## src/rtl/branch_update_queue.sv

```systemverilog
// branch_update_queue
//   In-order FIFO of {branch index, prediction} captured at lookup time.
//   Each resolve pops the oldest entry and drives a registered one-cycle
//   update (update_en_o/br_result_o/correct_o/idx_o) back to the predictor.
//   Optional statistics counters are compiled in with `define BUQ_STATS_EN.
module branch_update_queue #(
  parameter int unsigned DEPTH = 8,
  parameter int unsigned IDX_W = 32
) (
  input  logic                       clk_i,
  input  logic                       rst_i,
  input  logic                       lookup_valid_i,
  input  logic [IDX_W-1:0]           lookup_idx_i,
  input  logic                       pred_i,
  output logic                       lookup_ready_o,
  input  logic                       resolve_valid_i,
  input  logic                       resolve_taken_i,
  input  logic                       flush_i,
  output logic                       update_en_o,
  output logic                       br_result_o,
  output logic                       correct_o,
  output logic [IDX_W-1:0]           idx_o,
  output logic [$clog2(DEPTH):0]     occupancy_o,
`ifdef BUQ_STATS_EN
  output logic [31:0]                upd_count_o,
  output logic [31:0]                mispred_count_o,
`endif
  output logic                       resolve_err_o
);

  localparam int unsigned PW = $clog2(DEPTH);
  localparam int unsigned CW = PW + 1;

  // Each entry holds {idx, pred}; pred in bit 0.
  logic [IDX_W:0]  mem_q [DEPTH];
  logic [IDX_W:0]  mem_d [DEPTH];

  logic [PW-1:0]   wr_ptr_q, wr_ptr_d;
  logic [PW-1:0]   rd_ptr_q, rd_ptr_d;
  logic [CW-1:0]   count_q,  count_d;

  logic            update_en_q, update_en_d;
  logic            br_result_q, br_result_d;
  logic            correct_q,   correct_d;
  logic [IDX_W-1:0] idx_q,      idx_d;
  logic            resolve_err_q, resolve_err_d;

`ifdef BUQ_STATS_EN
  logic [31:0]     upd_count_q,     upd_count_d;
  logic [31:0]     mispred_count_q, mispred_count_d;
`endif

  logic            full;
  logic            empty;
  logic            push;
  logic            pop;
  logic [IDX_W:0]  head;
  logic            head_correct;

  assign full         = (count_q == CW'(DEPTH));
  assign empty        = (count_q == '0);
  // Flush wins over both push and pop; a same-cycle push never feeds a pop.
  assign push         = lookup_valid_i && !full && !flush_i;
  assign pop          = resolve_valid_i && !empty && !flush_i;
  assign head         = mem_q[rd_ptr_q];
  assign head_correct = (head[0] == resolve_taken_i);

  // Storage write: only the slot at the write pointer changes on a push.
  always_comb begin
    for (int unsigned i = 0; i < DEPTH; i++) begin
      mem_d[i] = mem_q[i];
    end
    if (push) begin
      mem_d[wr_ptr_q] = {lookup_idx_i, pred_i};
    end
  end

  // Pointer, count and error-flag next state.
  always_comb begin
    wr_ptr_d      = wr_ptr_q;
    rd_ptr_d      = rd_ptr_q;
    count_d       = count_q;
    resolve_err_d = resolve_err_q;
    if (flush_i) begin
      wr_ptr_d = '0;
      rd_ptr_d = '0;
      count_d  = '0;
    end else begin
      if (push) wr_ptr_d = wr_ptr_q + PW'(1);
      if (pop)  rd_ptr_d = rd_ptr_q + PW'(1);
      count_d = count_q + CW'(push) - CW'(pop);
    end
    if (resolve_valid_i && empty) begin
      resolve_err_d = 1'b1;
    end
  end

  // Update port next state: strobe follows a pop, data holds otherwise.
  always_comb begin
    update_en_d = pop;
    br_result_d = br_result_q;
    correct_d   = correct_q;
    idx_d       = idx_q;
    if (pop) begin
      br_result_d = resolve_taken_i;
      correct_d   = head_correct;
      idx_d       = head[IDX_W:1];
    end
  end

`ifdef BUQ_STATS_EN
  // Counters advance at the same edge that raises update_en_o.
  always_comb begin
    upd_count_d     = upd_count_q;
    mispred_count_d = mispred_count_q;
    if (pop) begin
      upd_count_d = upd_count_q + 32'd1;
      if (!head_correct) begin
        mispred_count_d = mispred_count_q + 32'd1;
      end
    end
  end

  // Statistics registers.
  always_ff @(posedge clk_i) begin
    if (rst_i) begin
      upd_count_q     <= '0;
      mispred_count_q <= '0;
    end else begin
      upd_count_q     <= upd_count_d;
      mispred_count_q <= mispred_count_d;
    end
  end

  assign upd_count_o     = upd_count_q;
  assign mispred_count_o = mispred_count_q;
`endif

  // Entry storage; contents are only meaningful below the count.
  always_ff @(posedge clk_i) begin
    for (int unsigned i = 0; i < DEPTH; i++) begin
      mem_q[i] <= mem_d[i];
    end
  end

  // Control and update registers.
  always_ff @(posedge clk_i) begin
    if (rst_i) begin
      wr_ptr_q      <= '0;
      rd_ptr_q      <= '0;
      count_q       <= '0;
      update_en_q   <= 1'b0;
      br_result_q   <= 1'b0;
      correct_q     <= 1'b0;
      idx_q         <= '0;
      resolve_err_q <= 1'b0;
    end else begin
      wr_ptr_q      <= wr_ptr_d;
      rd_ptr_q      <= rd_ptr_d;
      count_q       <= count_d;
      update_en_q   <= update_en_d;
      br_result_q   <= br_result_d;
      correct_q     <= correct_d;
      idx_q         <= idx_d;
      resolve_err_q <= resolve_err_d;
    end
  end

  assign lookup_ready_o = !full;
  assign update_en_o    = update_en_q;
  assign br_result_o    = br_result_q;
  assign correct_o      = correct_q;
  assign idx_o          = idx_q;
  assign occupancy_o    = count_q;
  assign resolve_err_o  = resolve_err_q;

endmodule

```

## config.mk

```make
export PLATFORM = ihp-sg13g2
export DESIGN_NAME = branch_update_queue
export DESIGN_NICKNAME = d
export VERILOG_FILES = /design/src/rtl/branch_update_queue.sv
export SDC_FILE = /design/constraint.sdc
export NUM_CORES = 1
export LEC_CHECK = 0
export ABC_AREA = 1
export BUFFER_PORTS_ARGS = -buffer_cell sg13g2_buf_1
export CAP_MARGIN = 20
export CORE_MARGIN = 25
export CORE_UTILIZATION = 50
export DETAILED_ROUTE_END_ITERATION = 16
export PLACE_DENSITY_LB_ADDON = 0.2
export SLEW_MARGIN = 40
export SYNTH_ARGS = -nofsm -noshare
export SYNTH_HDL_FRONTEND = slang
export SYNTH_SLANG_ARGS = --single-unit
```

## constraint.sdc

```tcl
create_clock -name clk_i -period 1.1 [get_ports clk_i]
set_input_delay 0.22 -clock clk_i [delete_from_list [all_inputs] [get_ports clk_i]]
set_output_delay 0.22 -clock clk_i [all_outputs]
set_load 0.01 [all_outputs]
```

Word level (Yosys, flattened, before mapping)
Memories as Yosys holds them, arrays and structs flattened. A register that Yosys moved wholly into a read port is not among the register bits. Cells that the tools add are included.

Bitwise gates (word level): 1. Mux-type cells: 6. Equal/unequal tests: 2. Magnitude comparators: 2. Add/sub/neg operators: 4. Reductions and logical operators: 11.

Operators by type and width (number): $bwmux 264 (1); $mux 264 (1); $demux 33 s3 (1); $mux 33 (1); $add 3x1->3 const B (2); $logic_and 1x1->1 (6); $mux 3 (2); $add 4x1->4 (1); $eq 4x4->1 const B (1); $ge 4x4->1 const B (1); $logic_not 4->1 (1); $lt 4x1->1 const B (1); $not 3->4 (1); $sub 4x1->4 (1); $logic_not 1->1 (3); $reduce_or 2->1 (1); $eq 1x1->1 (1).

Memories kept: 1. Bits in writable memories: 264. Input port bits: 39. Flip-flop bits (word level): 46. Output and inout port bits: 41. Logic and storage cells: 35.

Memories: mem_q (words 8, width 33, read ports 9, clocked after memory_dff 1, write ports 8, line 35) `logic [IDX_W:0] mem_q [DEPTH];`.

Longest topological paths before layout
Gate-level depths: netlist of the first run.

Depth after elaboration: 7. Gate-level depth with buffers: 11. Mapped depth without buffers: 10.

Least setup slack after synthesis of the first run
No wires, ideal clock.

Path type: register to register. Start point: register count_q[2] (netlist: occupancy_o[2]). End point: memory mem_q[7][10] in the netlist's numbering. Setup slack: -198 ps. Cell stages (with the launch flop): 11. Clock period less this slack: 1298 ps. Required time: 974 ps. Arrival time: 1172 ps. Path buffers: 3. Cell sequence: dfrbpq_1 -> nor2_2 -> nand3_1 -> nand3_1 -> nor2b_2 -> buf_8 -> nand2_2 -> nor2_2 -> buf_8 -> buf_16 -> a21oi_2.

RTL lines: start, declared (line 40) `logic [CW-1:0] count_q, count_d;`; start signal, assigned (line 160) `count_q <= count_d;`; end, declared (line 35).

==> reports/results.ini, run 1 <==
[outcome]
status = finished, violations left
violations = setup timing

[timing]
maxSlewHeadroom = 0.900
slew_viol_final = 0
grt_setup_unrepaired = yes
fin_crit_ns = 1.30
setup_violations = 306
hold_viol = 0
setup_ws_ns = -0.203
fin_crit_sh = 1.18
fin_skew_ns = 0.00538
drv_fanout = 0
worst_pin_slew_ns = 0.252
fmax_mhz = 767

[layout]
final_cells = 2272
syn_to_final_growth_pct = 38.6
fill_cells = 2306
multi_input_area_um2 = 9450
drive_above_1_share = 0.201
design_area_um2 = 37100
final_util = 0.709
antenna_cells = 0
layout_commonest_cell = o21ai_1
num-nets-final = 2311
seqCellArea_um2 = 15300
mostFrequentLayoutCells = o21ai_1 (394), tiehi (313), dfrbpq_1 (307), nand2_1 (192), inv_1 (177)

[floorplan]
initial_core_util = 0.511
core_um2 = 52400
well_tap_count = 0
die_h_um = 281
rows = 60
die_width_um = 281
dieArea_um2 = 79200
io_pins = 80

[global_routing]
overflow = 0
antenna_found_initial = 0
grt_first_pass_wirelength_mm = 83.0
track_usage = 0.0859
grt_max_degree = 9
grt_pass1_vias = 12600

[clock_network]
root_buffer = buf_8
cts_buffers = 49
cts_hold_buf = 0
path_clk_slew_ns = 0.03
cts_htree_levels = 3
cts_tree = done
clk_path_buf_depth = 3
clk_latency_ns = 0.31
clock_sinks = 313

[pwr]
power_mw = 26.9
leakage_nw = 1260
p_per_area_nw_per_um2 = 725
peakVddDrop_mv = 13.9

[yosys]
yosys.cell_types.count = 24
synth_area_um2 = 26800
syn_avg_cell_area_um2 = 16.3
ys_ff_latch = 313
ys_seq_area_frac = 0.573
syn_inst = 1645
yosysWarnings = 1

[place]
place_ws_ns = -0.249
dp_hpwl_mm = 38.9
routabilityCongestion = 0.491
portBuffers = 79
place_area_um2 = 31600
post-place-cells = 2178

[worst_setup_path]
start_kind = flip-flop
cp_max_fo = 8
critical_path_class = reg2reg
crit_path_end_kind = flip-flop
worstPathArrival_ns = 1.47
required_ns = 1.27

[detailed_routing]
viasPerCell = 5.52
postRouteAntennaNets = 0
wirelength_mm = 54.9
vias = 12500
drt_iter0_markers = 562
wl_per_cell_um = 24.2
firstDrtPassIters = 5
remaining_drc_errors = 0

[worst_hold_path]
hold_path_class = in2reg

[job]
cap_viol_max_count = 0

==> layout make-up <==
type	instances	share of cell area
inverters	183	0.0273
tie cells	313	0.0612
multi-input cells	1028	0.255
clock inverters	1	0.000147
flip-flops and latches	313	0.413
repair buffers	384	0.187
clock buffers	50	0.0558
==> where the power goes <==
part           switching, mW  internal [mW]
sequential             0.206           16.1
combinational          0.771          0.513
clock                   3.28           6.00
total                   4.25           22.6
==> path summary, 6_finish.rpt <==
path	startpoint	endpoint	slack [ns]	cells after the start
min	rst_i	resolve_err_o	0.08	2
max	occupancy_o[2]	mem_q[2][23]	-0.20	10
max reg2reg	occupancy_o[2]	mem_q[2][23]	-0.20	10
min reg2reg	mem_q[6][26]	mem_q[6][26]	0.28	2
==> cell usage after synthesis <==
cell,n,area [um2]
nand3_1,75,680
tiehi,1,7.26
nand2b_1,5,45.4
dfrbpq_1,313,15300
nor2b_2,3,38.1
xor2_1,1,14.5
buf_2,3,27.2
buf_4,33,479
inv_1,182,991
nor2b_1,6,54.4
inv_2,1,7.26
a21o_1,1,12.7
nor2_2,4,43.5
a21oi_1,172,1560
xnor2_1,2,29.0
nor3_1,11,99.8
o21ai_1,394,3570
nor2_1,45,327
buf_1,71,515
nand2_2,4,43.5
buf_16,7,318
nand2_1,275,2000
a21oi_2,30,435
buf_8,6,142
==> flip-flops by register name, indices dropped and copies added, names as in the netlist, named ones only <==
| name | cells |
|---|---|
| update_en_o | 1 |
| correct_o | 1 |
| br_result_o | 1 |
| rd_ptr_q | 3 |
| wr_ptr_q | 3 |
| resolve_err_o | 1 |
| occupancy_o | 4 |
| mem_q | 264 |
| idx_o | 32 |
==> critical path, cell delays in order, from the launching register on <==
cell	delay [ns]
dfrbpq_2	0.18
nor2_2	0.04
nand3_1	0.06
nand3_1	0.08
buf_4	0.10
nor2_2	0.11
buf_2	0.13
nand2_2	0.13
buf_8	0.15
buf_16	0.09
o21ai_1	0.09
==> cell families after synthesis <==
logic type,synth area share
other cells,0.000271
compound gates,0.209
xor+xnor,0.00163
flops,0.573
buf+inv,0.0926
simple gates,0.124
==> per-layer routing <==
| layer | wire length, um | vias up | GRT usage |
|---|---|---|---|
| Metal2 | 30500 | 5684 | 0.213 |
| Metal5 | 5 | - | 0 |
| Metal3 | 23100 | 206 | 0.136 |
| Metal1 | - | 6654 | - |
| Metal4 | 1320 | 2 | 0.00197 |
==> per-stage QoR <==
step	TNS, ns	hold slack [ns]
detailed placement	-44.15	0.279
CTS	-23.56	0.0536
global route	-60.83	0.0515
finish	-39.79	0.0836
global placement	-38.76	0.276
floorplan	-21.46	0.265
==> timing repair <==
action                     CTS  global route
hold endpoints to repair     0             0
pin swaps                   13            14
setup endpoints to repair  301           312
gates resized for setup    167           185
setup buffers               30            23
Note: power is estimated with default switching activity, not from simulation.
==> run 2: changes to the inputs <==
Clock period 1.1 ns to 1.45 ns, I/O delays scaled along.
==> run 2 against run 1 <==
Net effect: the run now ends clean; via count decreased by 3.8%; maximum frequency fell by 2.6%; count of clock-buffer cells in the layout unchanged; global-route usage decreased by 0.17 points; clock power is 24% lower; critical path depth is 1 higher; design area shrank 13%; worst hold slack gained 0.073 ns; utilization down 9.2 points; critical path type unchanged; critical endpoint is now mem_q[7][27]; highest routed layer is now Metal4.
==> reports/results.ini, run 2 (synthesized netlist as in run 1, its figures left out) <==
[detailed_routing]
remaining_drc_errors = 0  ; unchanged
route.metal4.wl_mm = 1.05  ; -20%
drt_iter0_markers = 577  ; +2.7%
firstDrtPassIters = 5  ; unchanged
wl_metal2_mm = 28.7  ; -5.8%
dr_wl_metal3_mm = 21.9  ; -5.6%
wl_per_cell_um = 23.6  ; -2.2%
postRouteAntennaNets = 0  ; unchanged
vias = 12100  ; -3.8%
viasPerCell = 5.53  ; +0.12%
wirelength_mm = 51.6  ; -6.1%

[clock_network]
clk_path_buf_depth = 3  ; unchanged
path_clk_slew_ns = 0.03  ; about the same
cts_hold_buf = 0  ; unchanged
cts_tree = done
cts_htree_levels = 3  ; unchanged
clk_latency_ns = 0.31  ; about the same
cts_buffers = 49  ; unchanged
root_buffer = buf_8
clock_sinks = 313  ; unchanged

[worst_setup_path]
critical_path_class = reg2reg
required_ns = 1.63  ; +0.36 ns
worstPathArrival_ns = 1.52  ; +0.05 ns
crit_path_end_kind = flip-flop
start_kind = flip-flop
cp_max_fo = 8  ; unchanged

[pwr]
power_mw = 20.2  ; -25%
power.switching_mw = 3.18  ; -25%
peakVddDrop_mv = 38.1  ; +170%
p_per_area_nw_per_um2 = 627  ; -14%
p_int_mw = 17.1  ; -25%
p_clk_frac = 0.348  ; +0.003
leakage_nw = 1430  ; +13%
pwr-share-seq = 0.611  ; +0.004
p_comb_frac = 0.041  ; -0.007
sw_frac_of_total = 0.157  ; -0.00112

[timing]
setup_violations = 0  ; -100%
setup_ws_ns = 0.112  ; +0.315 ns
worst_pin_slew_ns = 0.261  ; +0.00882 ns
fin_crit_ns = 1.34  ; +0.0350 ns
hold_viol = 0  ; unchanged
slew_viol_final = 0  ; unchanged
fin_crit_sh = 0.923  ; -0.262
fin_skew_ns = 0.0101  ; +0.00472 ns
maxSlewHeadroom = 0.896  ; -0.00352
grt_setup_unrepaired = no
fmax_mhz = 747  ; -2.6%
drv_fanout = 0  ; unchanged

[layout]
antenna_cells = 0  ; unchanged
drive_above_1_share = 0.0838  ; -0.117
num-nets-final = 2222  ; -3.9%
regMostFlops = mem_q
syn_to_final_growth_pct = 20.7
layout_commonest_cell = o21ai_1
largest_register_ffs = 264  ; unchanged
mostFrequentLayoutCells = o21ai_1 (394), tiehi (313), dfrbpq_1 (312), nand2_1 (275), buf_1 (205)

[global_routing]
track_usage = 0.0842  ; -0.00168
grt_util_metal3 = 0.131  ; -0.00542
grt_first_pass_wirelength_mm = 80.7  ; -2.7%
busiest_layer = Metal2
overflow = 0  ; unchanged
antenna_found_initial = 0  ; unchanged
metal4_usage = 0.000160  ; -0.00181
globalRoutemetal2Util = 0.214  ; +0.00106
grt_pass1_vias = 12300  ; -2.8%
grt_max_degree = 9  ; unchanged

[place]
place_ws_ns = -0.0341  ; +0.215 ns
routabilityCongestion = 0.465  ; -5.3%
dp_hpwl_mm = 39.3  ; +1.1%
portBuffers = 79  ; unchanged

[floorplan]
io_pins = 80  ; unchanged
well_tap_count = 0  ; unchanged
core_um2 = 52400  ; unchanged
initial_core_util = 0.511  ; unchanged
die_width_um = 281  ; unchanged
dieArea_um2 = 79200  ; unchanged
die_h_um = 281  ; unchanged
rows = 60  ; unchanged

[outcome]
status = completed

[job]
cap_viol_max_count = 0  ; unchanged

[worst_hold_path]
hold_path_class = in2reg

## run 2: cell count changes in the layout (fill, tap and decap cells not counted), sizes merged
cell	delta
buf	-89
## run 2: per-stage QoR
stage          hold WS, ns   util  TNS, ns  area [um2]  cells
6_report             0.156  0.617        0       32300   2183
5_1_grt              0.131  0.617        0       32300   2183
4_1_cts              0.131  0.616        0       32300   2181
3_5_place_dp         0.281  0.577   -0.344       30200   2129
3_3_place_gp         0.276  0.576        0       30200   2128
2_1_floorplan        0.266      -        0       29000   1957
## run 2: power by group through the flow
stage / clock [mW] / combinational (mW) / sequential, mW
floorplan: 0 / 0.551 / 12.4
global placement: 0 / 0.791 / 12.5
detailed placement: 0 / 0.815 / 12.5
CTS: 7.09 / 0.824 / 12.4
global route: 7.38 / 0.954 / 12.4
finish: 7.04 / 0.834 / 12.4
## run 2: timing repair
item                                    in CTS  in global routing
gates resized for setup                      0                  4
endpoints found under the setup margin       5                135
pin swaps                                    1                  2
setup buffers                                1                  2
## run 2: path summary, 6_finish.rpt
path,from,endpoint,slack [ns],cells after the start
setup / recovery,occupancy_o[1],mem_q[7][27],0.11,11
hold / removal,rst_i,resolve_err_o,0.16,2
setup reg to reg,occupancy_o[1],mem_q[7][27],0.11,11
hold reg to reg,br_result_o,br_result_o,0.28,2
## run 2: final cells by class
| type | count | area, um2 |
|---|---|---|
| tie cells | 313 | 2270 |
| inverters | 183 | 998 |
| fillers | 2723 | 20100 |
| flip-flops and latches | 313 | 15300 |
| clock inverters | 1 | 5.44 |
| multi-input cells | 1028 | 8950 |
| clock buffers | 50 | 2070 |
| repair buffers | 295 | 2670 |
## run 2: worst max-delay path: stages (launching register included)
cell      delay [ns]
dfrbpq_2        0.20
nor2_2          0.05
nand3_1         0.07
nand3_1         0.10
buf_4           0.11
nor2b_2         0.12
nand2_2         0.09
nor2_2          0.11
buf_8           0.12
buf_2           0.14
nor2_1          0.07
a21oi_2         0.06
## run 2: layer usage
| layer | up-vias | share of wire |
|---|---|---|
| Metal1 | 6458 | - |
| Metal2 | 5426 | 0.56 |
| Metal3 | 185 | 0.42 |
| Metal4 | 0 | 0.020 |
| Metal5 | - | 0 |
